==> src/rtl/amber_stg_ex.sv <==
// Amber EX stage: GP ALU plus trap-on-overflow arithmetic, optional TRAP_CAUSE_EN adds ow_trap_cause.
// Latency 1 cycle: every output is registered from the inputs sampled at the previous edge.
// Backpressure: iw_stall holds all registers, iw_flush turns the cycle into a bubble.
module amber_stg_ex #(
  parameter int                DATA_W      = 24,
  parameter int                ADDR_W      = 48,
  parameter logic [ADDR_W-1:0] TRAP_VECTOR = 48'h0000_0000_0100
) (
  input  logic              iw_clk,
  input  logic              iw_rst_n,
  input  logic [ADDR_W-1:0] iw_pc,
  input  logic [DATA_W-1:0] iw_instr,
  input  logic [7:0]        iw_opc,
  input  logic              iw_sgn_en,
  input  logic              iw_imm_en,
  input  logic [11:0]       iw_imm12_val,
  input  logic [3:0]        iw_tgt_gp,
  input  logic              iw_tgt_gp_we,
  input  logic [DATA_W-1:0] iw_tgt_gp_val,
  input  logic [DATA_W-1:0] iw_src_gp_val,
  input  logic              iw_flush,
  input  logic              iw_stall,
  output logic [ADDR_W-1:0] ow_pc,
  output logic [DATA_W-1:0] ow_instr,
  output logic [7:0]        ow_opc,
  output logic [3:0]        ow_tgt_gp,
  output logic              ow_tgt_gp_we,
  output logic [DATA_W-1:0] ow_result,
  output logic [3:0]        ow_flags,
  output logic              ow_branch_taken,
  output logic [ADDR_W-1:0] ow_branch_pc
`ifdef TRAP_CAUSE_EN
  ,
  output logic [2:0]        ow_trap_cause
`endif
);

  localparam logic [7:0] OPC_NOP    = 8'h00;
  localparam logic [7:0] OPC_MOV    = 8'h01;
  localparam logic [7:0] OPC_ADDUR  = 8'h02;
  localparam logic [7:0] OPC_SUBUR  = 8'h03;
  localparam logic [7:0] OPC_ANDUR  = 8'h04;
  localparam logic [7:0] OPC_ORUR   = 8'h05;
  localparam logic [7:0] OPC_XORUR  = 8'h06;
  localparam logic [7:0] OPC_SHLUR  = 8'h07;
  localparam logic [7:0] OPC_SHRUR  = 8'h08;
  localparam logic [7:0] OPC_SHRSR  = 8'h09;
  localparam logic [7:0] OPC_ADDSV  = 8'h0A;
  localparam logic [7:0] OPC_SUBSV  = 8'h0B;
  localparam logic [7:0] OPC_NEGSV  = 8'h0C;
  localparam logic [7:0] OPC_SHRSRV = 8'h0D;

  localparam int                SH_W    = $clog2(DATA_W);
  localparam int                MSB     = DATA_W - 1;
  localparam logic [DATA_W-1:0] SH_LIM  = DATA_W'(DATA_W);
  localparam logic [DATA_W-1:0] NEG_MIN = {1'b1, {(DATA_W-1){1'b0}}};

  logic [DATA_W-1:0] imm_ext;
  logic [DATA_W-1:0] op_a;
  logic [DATA_W-1:0] op_b;

  assign imm_ext = iw_sgn_en ? {{(DATA_W-12){iw_imm12_val[11]}}, iw_imm12_val}
                             : {{(DATA_W-12){1'b0}}, iw_imm12_val};
  assign op_a    = iw_tgt_gp_val;
  assign op_b    = iw_imm_en ? imm_ext : iw_src_gp_val;

  // One extra bit on each datapath holds carry/borrow or the last bit shifted out.
  logic [DATA_W:0] add_w;
  logic [DATA_W:0] sub_w;
  logic [DATA_W:0] neg_w;
  logic [DATA_W:0] shl_w;
  logic [DATA_W:0] shr_w;
  logic [DATA_W:0] sra_w;
  logic            add_ovf;
  logic            sub_ovf;
  logic            neg_ovf;
  logic            big_sh;
  logic [SH_W-1:0] shamt;
  logic [SH_W-1:0] sra_amt;

  assign add_w   = {1'b0, op_a} + {1'b0, op_b};
  assign sub_w   = {1'b0, op_a} - {1'b0, op_b};
  assign neg_w   = {(DATA_W+1){1'b0}} - {1'b0, op_a};
  assign add_ovf = (op_a[MSB] == op_b[MSB]) && (add_w[MSB] != op_a[MSB]);
  assign sub_ovf = (op_a[MSB] != op_b[MSB]) && (sub_w[MSB] != op_a[MSB]);
  assign neg_ovf = (op_a == NEG_MIN);

  // Range check uses the whole operand so large counts never alias into the 5-bit shamt.
  assign big_sh  = (op_b >= SH_LIM);
  assign shamt   = op_b[SH_W-1:0];
  assign sra_amt = big_sh ? SH_W'(DATA_W-1) : shamt;
  assign shl_w   = {1'b0, op_a} << shamt;
  assign shr_w   = {op_a, 1'b0} >> shamt;
  assign sra_w   = $signed({op_a, 1'b0}) >>> sra_amt;

  logic [DATA_W-1:0] alu_res;
  logic              alu_c;
  logic              alu_v;
  logic              is_op;
  logic              trap;

  always_comb begin
    alu_res = '0;
    alu_c   = 1'b0;
    alu_v   = 1'b0;
    is_op   = 1'b1;
    trap    = 1'b0;
    case (iw_opc)
      OPC_MOV:   alu_res = op_b;
      OPC_ADDUR, OPC_ADDSV: begin
        alu_res = add_w[DATA_W-1:0];
        alu_c   = add_w[DATA_W];
        alu_v   = add_ovf;
        trap    = (iw_opc == OPC_ADDSV) && add_ovf;
      end
      OPC_SUBUR, OPC_SUBSV: begin
        alu_res = sub_w[DATA_W-1:0];
        alu_c   = sub_w[DATA_W];
        alu_v   = sub_ovf;
        trap    = (iw_opc == OPC_SUBSV) && sub_ovf;
      end
      OPC_NEGSV: begin
        alu_res = neg_w[DATA_W-1:0];
        alu_c   = neg_w[DATA_W];
        alu_v   = neg_ovf;
        trap    = neg_ovf;
      end
      OPC_ANDUR: alu_res = op_a & op_b;
      OPC_ORUR:  alu_res = op_a | op_b;
      OPC_XORUR: alu_res = op_a ^ op_b;
      OPC_SHLUR: begin
        alu_res = big_sh ? '0 : shl_w[DATA_W-1:0];
        alu_c   = big_sh ? 1'b0 : shl_w[DATA_W];
      end
      OPC_SHRUR: begin
        alu_res = big_sh ? '0 : shr_w[DATA_W:1];
        alu_c   = big_sh ? 1'b0 : shr_w[0];
      end
      OPC_SHRSR, OPC_SHRSRV: begin
        alu_res = sra_w[DATA_W:1];
        alu_c   = sra_w[0];
        if ((iw_opc == OPC_SHRSRV) && big_sh) begin
          alu_res = '0;
          trap    = 1'b1;
        end
      end
      default:   is_op = 1'b0;
    endcase
  end

  always_ff @(posedge iw_clk or negedge iw_rst_n) begin
    if (!iw_rst_n) begin
      ow_pc           <= '0;
      ow_instr        <= '0;
      ow_opc          <= OPC_NOP;
      ow_tgt_gp       <= '0;
      ow_tgt_gp_we    <= 1'b0;
      ow_result       <= '0;
      ow_flags        <= '0;
      ow_branch_taken <= 1'b0;
      ow_branch_pc    <= '0;
    end else if (iw_stall) begin
      ow_pc           <= ow_pc;
    end else if (iw_flush) begin
      // Flags are left alone: a bubble is not an executed instruction.
      ow_pc           <= iw_pc;
      ow_instr        <= iw_instr;
      ow_opc          <= OPC_NOP;
      ow_tgt_gp       <= iw_tgt_gp;
      ow_tgt_gp_we    <= 1'b0;
      ow_result       <= '0;
      ow_branch_taken <= 1'b0;
      ow_branch_pc    <= '0;
    end else begin
      ow_pc           <= iw_pc;
      ow_instr        <= iw_instr;
      ow_opc          <= iw_opc;
      ow_tgt_gp       <= iw_tgt_gp;
      ow_tgt_gp_we    <= is_op && iw_tgt_gp_we && !trap;
      ow_result       <= alu_res;
      ow_branch_taken <= trap;
      ow_branch_pc    <= trap ? TRAP_VECTOR : '0;
      if (is_op) begin
        ow_flags <= {(alu_res == '0), alu_res[MSB], alu_c, alu_v};
      end
    end
  end

`ifdef TRAP_CAUSE_EN
  logic [2:0] cause_nxt;

  always_comb begin
    cause_nxt = 3'd0;
    if (trap) begin
      case (iw_opc)
        OPC_ADDSV: cause_nxt = 3'd1;
        OPC_SUBSV: cause_nxt = 3'd2;
        OPC_NEGSV: cause_nxt = 3'd3;
        default:   cause_nxt = 3'd4;
      endcase
    end
  end

  always_ff @(posedge iw_clk or negedge iw_rst_n) begin
    if (!iw_rst_n) begin
      ow_trap_cause <= 3'd0;
    end else if (!iw_stall) begin
      ow_trap_cause <= iw_flush ? 3'd0 : cause_nxt;
    end
  end
`endif

endmodule

==> config.mk <==
export PLATFORM = asap7
export DESIGN_NAME = amber_stg_ex
export DESIGN_NICKNAME = d
export VERILOG_FILES = /design/src/rtl/amber_stg_ex.sv
export SDC_FILE = /design/constraint.sdc
export NUM_CORES = 1
export LEC_CHECK = 0
export ABC_AREA = 1
export BUFFER_PORTS_ARGS = -buffer_cell BUFx2_ASAP7_75t_R
export CORE_ASPECT_RATIO = 0.9
export CORE_MARGIN = 1
export CORE_UTILIZATION = 59
export CORNER = WC
export CTS_CLUSTER_DIAMETER = 5
export DETAILED_ROUTE_END_ITERATION = 10
export HOLD_SLACK_MARGIN = 15.0
export PLACE_DENSITY = 0.83
export REMOVE_ABC_BUFFERS = 1
export SLEW_MARGIN = 10
export SYNTH_ARGS = -nofsm -noshare
export SYNTH_HDL_FRONTEND = slang
export SYNTH_SLANG_ARGS = --single-unit
export TNS_END_PERCENT = 5
==> constraint.sdc <==
# times in ps, capacitances in fF
create_clock -name iw_clk -period 1114 [get_ports iw_clk]
set_input_delay 111.4 -clock iw_clk [delete_from_list [all_inputs] [get_ports iw_clk]]
set_output_delay 111.4 -clock iw_clk [all_outputs]
set_load 1 [all_outputs]
==> results.toml, run 1 <==
[pwr]
p_leak_nw = 2860
power.total_w = 0.000397
powerDensity_mw_per_mm2 = 1440
irDropWorstVdd_v = 0.00197

[global_routing]
grt_pass1_wl_mm = 10.8
grt_overflow = 0
grt_usage_pct = 16.7
first_global_vias = 19600
grt_max_degree = 91

[setup_path]
crit_type = "input port to flop"
cp-start-kind = "input port"
cp.required_ps = 1203
critPathCaptureType = "flop"
cp_max_fo = 37
arrival_ps = 1073

[cts]
path_clk_slew_ps = 18
cts_setup_buffers = 0
holdBufCountCts = 0
cts_tree = "built"
htree_levels = 4
cts_resized = 0
worstSkewPairLatency_ps = 110
ctsRootBufferMaster = "BUFx8"
cts.sinks = 114
cts.path.max_buffers = 2
cts_made_buffers = 17

[worst_hold_path]
min_path_type = "input port to flop"

[finish]
layout-drive-gt1-share_pct = 21.2
final_cell_mix = "NAND2x1 (324), INVx1 (303), BUFx2 (280), NOR2x1 (272), AOI21x1 (228)"
antenna_cells = 0
fin_util_pct = 65.5
regArea_um2 = 43.2
final-instance-count-excl-fill = 2790
nets = 2787
syn_to_final_growth_pct = 9.81
final_common_cell = "NAND2x1"
fillers = 2167
multi_input_area_um2 = 179

[routing]
vias = 22300
dr_wl_m4_mm = 1.38
drc = 0
wl_mm = 7.28
drt_pass1_iterations = 4
m2_length_mm = 2.11
initialDrtViolationCount = 572
vias_per_cell = 7.99
antenna_left = 0
wl_per_cell_um = 2.61
wl_m3_mm = 3.40

[placed_design]
place_congestion = 0.685
numPortBuffers = 265
hpwl_mm = 6.02
place_inst = 2758

[timing]
slew_viol_final = 0
finalCriticalPeriod_ps = 984
relSlewSlack_pct = 9.40
setup_viol = 0
clock_skew_ps = 0
finalHoldViolCount = 0
timing.fmax_mhz = 1020
fin_crit_sh_pct = 88.3
worst_slew_pin_slew_ps = 290
rsz0062_at_grt = "false"

[die]
ios = 313
initial_core_util_pct = 59.6
core_um2 = 422
die-area_um2 = 513
die_y_um = 21.6
std_cell_rows = 72
die_x_um = 23.8

[logic_synthesis]
avgSynthCellArea_um2 = 0.107
syn_area_um2 = 252
yosysSeqAreaShare_pct = 17.2
synth_cell_types = 45
syn_inst = 2350
yosysWarnings = 1
synth-seq-cells = 114

[status]
status = "completed"

[flow_run]
cap_violations = 0
==> metal layers <==
metal	vias to the layer above	track usage, %	share of wire, %
M7	-	0	0
M6	0	0	0.15
M5	16	4.99	5.3
M4	389	6.92	19
M3	2278	33.1	47
M2	11500	36.6	29
M1	8081	-	-
==> report_power, final <==
group          switching [W]  leakage [nW]  total [W]  internal (W)
Clock              0.0000467           142   0.000138     0.0000914
Sequential        0.00000477           254  0.0000841     0.0000791
Combinational       0.000109          2460   0.000175     0.0000634
Total               0.000161          2860   0.000397      0.000234
==> layout make-up <==
class / count / share of cell area [%]
Multi-Input combinational cell: 1731 / 64.9
Sequential cell: 114 / 15.6
Timing Repair Buffer: 289 / 7.77
Inverter: 319 / 5.19
Tie cell: 161 / 2.55
Clock buffer: 21 / 2.12
Tap cell: 144 / 1.52
Clock inverter: 11 / 0.343
==> flip-flops by register name, indices dropped and copies added, names as in the netlist <==
name	count
ow_instr	24
ow_branch_pc	1
ow_result	24
ow_pc	48
ow_tgt_gp_we	1
ow_flags	4
ow_opc	8
ow_tgt_gp	4
==> path summary, 6_finish.rpt <==
check / from / endpoint / slack [ps] / depth (start not counted)
max: iw_imm_en / ow_flags[3] / 130 / 18
min: iw_pc[36] / ow_pc[36] / 25 / 2
max reg2reg: ow_flags[2] / ow_flags[2] / 920 / 3
min reg2reg: ow_result[7] / ow_result[7] / 85 / 1
max in group asynchronous: iw_rst_n / ow_pc[37] / 873 / 2
min in group asynchronous: iw_rst_n / ow_instr[8] / 26 / 1
==> critical path, cell delays in order <==
cell and delay, ps:
BUFx2 24, BUFx5 74, NOR2x1 45, AOI21x1 69, NOR2x2 37, INVx1 22
NOR2x1 25, NAND3x2 64, BUFx3 102, NOR2x2 82, NOR2x1 118, INVx1 106
AOI21x1 34, NOR2x1 37, NAND2x1 28, NOR3x1 26, NAND3x1 32, OAI21x1 17
==> synth_stat cells, drive strengths merged <==
master | instances | area (um2)
BUF | 184 | 14.9
MAJ | 14 | 1.84
OA21 | 70 | 7.14
OA22 | 2 | 0.292
AO21 | 227 | 19.9
AO31 | 1 | 0.233
DFFASRHQN | 114 | 43.2
INV | 319 | 14.2
OR3 | 21 | 1.84
NOR2 | 277 | 24.5
AND4 | 4 | 0.408
AOI22 | 14 | 2.04
TIELO | 1 | 0.0437
NOR3 | 38 | 6.23
OAI21 | 207 | 24.1
OAI22 | 13 | 1.90
AOI211 | 11 | 1.92
AND2 | 89 | 7.84
OR2 | 11 | 0.962
AO221 | 5 | 0.729
OR4 | 6 | 0.612
FA | 3 | 0.612
NAND2 | 335 | 29.9
AO32 | 10 | 1.17
AOI21 | 228 | 26.6
OA211 | 10 | 1.17
AOI221 | 3 | 0.612
AO22 | 22 | 2.89
TIEHI | 1 | 0.0437
XOR2 | 9 | 1.44
OR5 | 1 | 0.117
NAND3 | 45 | 7.35
AND3 | 55 | 4.81
==> cell families after synthesis <==
kind of cell	share of synthesized area, %
adder cells (fa/ha/maj)	0.974
XOR/XNOR	0.574
AND/OR/NAND/NOR	33.6
buffers and inverters	11.6
flip-flops	17.2
other	0.0348
AO/OA/AOI/OAI	36.0
==> stage by stage <==
stage | setup TNS [ps] | setup WS, ps | area (um2) | hold slack [ps]
floorplan | -19844 | -620 | 244 | 79.2
global placement | 0 | 69.4 | 269 | 82.5
detailed placement | 0 | 47.5 | 269 | 85.3
CTS | 0 | 152 | 276 | 24.3
global route | 0 | 95.8 | 276 | 23.8
finish | 0 | 130 | 276 | 25.4
Power figures use the tool's default switching activity.
==> run 2: changes to the inputs <==
- BUFFER_PORTS_ARGS: -buffer_cell BUFx2_ASAP7_75t_R -> -buffer_cell BUFx4_ASAP7_75t_R
==> results.toml, run 2 (synthesized netlist as in run 1, its figures left out) <==
[status]
status = "completed"

[global_routing]
grt_pass1_wl_mm = 11.0
grt_overflow = 0
grt_usage_pct = 17.1
first_global_vias = 19600
grt_max_degree = 91

[setup_path]
cp-start-kind = "input port"
arrival_ps = 1052
critPathCaptureType = "flop"
cp_max_fo = 65
crit_type = "input port to flop"
cp.required_ps = 1184

[placed_design]
place_congestion = 0.665
place_area_um2 = 278
place_inst = 2765
hpwl_mm = 6.08
numPortBuffers = 265

[timing]
timing.fmax_mhz = 1020
rsz0062_at_grt = "false"
worst_slew_pin_slew_ps = 311
finalHoldViolCount = 0
clock_skew_ps = 0
relSlewSlack_pct = 2.89
fin_crit_sh_pct = 88.2
finalCriticalPeriod_ps = 982
setup_viol = 0
worst_hold_slack_ps = 26.5
slew_viol_final = 0
tns_ps = 0

[pwr]
powerDensity_mw_per_mm2 = 1440
p_leak_nw = 3110
irDropWorstVdd_v = 0.00185
power.total_w = 0.000410

[finish]
layout-drive-gt1-share_pct = 21.4
antenna_cells = 0
syn_to_final_growth_pct = 13.2
final-instance-count-excl-fill = 2797
finish.instance_area_um2 = 285
final_common_cell = "NAND2x1"
nets = 2794
largest_register_ffs = 48
top_register = "ow_pc"
largestRegisters = "ow_pc x48, ow_instr x24, ow_result x24"
final_cell_mix = "NAND2x1 (324), INVx1 (303), NOR2x1 (272), BUFx4 (264), AOI21x1 (228)"

[die]
std_cell_rows = 72
core_um2 = 422
die_y_um = 21.6
initial_core_util_pct = 59.6
die-area_um2 = 513
ios = 313
die_x_um = 23.8

[flow_run]
cap_violations = 0

[routing]
wl_mm = 7.40
vias = 22200
wl_per_cell_um = 2.65
initialDrtViolationCount = 535
drc = 0
vias_per_cell = 7.92
antenna_left = 0
drt_pass1_iterations = 4

[cts]
cts_setup_buffers = 0
htree_levels = 4
cts_made_buffers = 17
cts_resized = 0
worstSkewPairLatency_ps = 114
ctsRootBufferMaster = "BUFx8"
holdBufCountCts = 0
cts.sinks = 114
path_clk_slew_ps = 18
cts_tree = "built"
cts.path.max_buffers = 2

[worst_hold_path]
min_path_type = "input port to asynchronous set/reset pin"
==> run 2: cell count changes in the layout (fill, tap and decap cells not counted) <==
cell	change
INVx5	+1
INVx3	-2
BUFx4	+264
BUFx2	-264
BUFx3	+4
BUFx6f	+2
BUFx8	+1
BUFx10	-1
BUFx5	-1
INVx6	+3
==> run 2: area by class of cell <==
class / count / area (um2)
Inverter: 319 / 14.3
Timing Repair Buffer: 296 / 29.8
Sequential cell: 114 / 43.2
Fill cell: 2204 / 137
Clock inverter: 13 / 1.25
Clock buffer: 19 / 5.69
Tie cell: 161 / 7.04
Multi-Input combinational cell: 1731 / 179
Tap cell: 144 / 4.20
==> run 2: through the flow <==
| stage | worst slack [ps] | util (%) |
|---|---|---|
| finish | 132 | 67.5 |
| global route | 97.3 | 67.5 |
| CTS | 143 | 67.5 |
| detailed placement | 37.3 | 65.8 |
| global placement | 50.0 | 65.8 |
| floorplan | -620 | - |
==> run 2: final timing paths <==
| path | start | endpoint | slack, ps | cells after the start |
|---|---|---|---|---|
| setup / recovery | iw_imm_en | ow_flags[3] | 132 | 19 |
| hold / removal | iw_rst_n | ow_pc[25] | 26 | 1 |
| setup reg to reg | ow_flags[1] | ow_flags[1] | 921 | 3 |
| hold reg to reg | ow_result[3] | ow_result[3] | 85 | 1 |
| max in group asynchronous | iw_rst_n | ow_pc[32] | 883 | 2 |
| min in group iw_clk | iw_tgt_gp[3] | ow_tgt_gp[3] | 36 | 2 |
==> run 2: power by group <==
| group | internal [W] | leakage (nW) | total (W) | switching, W |
|---|---|---|---|---|
| registers | 0.0000790 | 254 | 0.0000840 | 0.00000475 |
| clock network | 0.0000912 | 145 | 0.000141 | 0.0000499 |
| logic | 0.0000726 | 2710 | 0.000184 | 0.000109 |
| total | 0.000243 | 3110 | 0.000410 | 0.000164 |
==> run 2: critical path, cell delays in order <==
cell	delay (ps)
BUFx4	67
INVx2	85
NOR2x1	40
NOR2x1	30
BUFx6f	74
INVx4	106
BUFx2	136
NAND3x1	89
AOI21x1	36
OAI21x1	29
NAND2x1	19
AOI21x1	25
AND2x2	41
OAI21x1	18
NOR2x1	24
NAND2x1	17
NOR2x1	20
NAND3x1	17
OAI21x1	19
==> run 2: metal layers <==
metal  part of all wire, %  wire length (um)  global-route usage [%]  vias to the layer above
M1                       -                 -                       -                     8095
M2                      29              2150                    36.9                    11600
M3                      48              3520                    34.4                     2132
M4                      18              1340                    7.30                      324
M5                     5.2               385                    5.04                       10
M6                    0.11                 8                       0                        0
M7                       0                 0                       0                        -
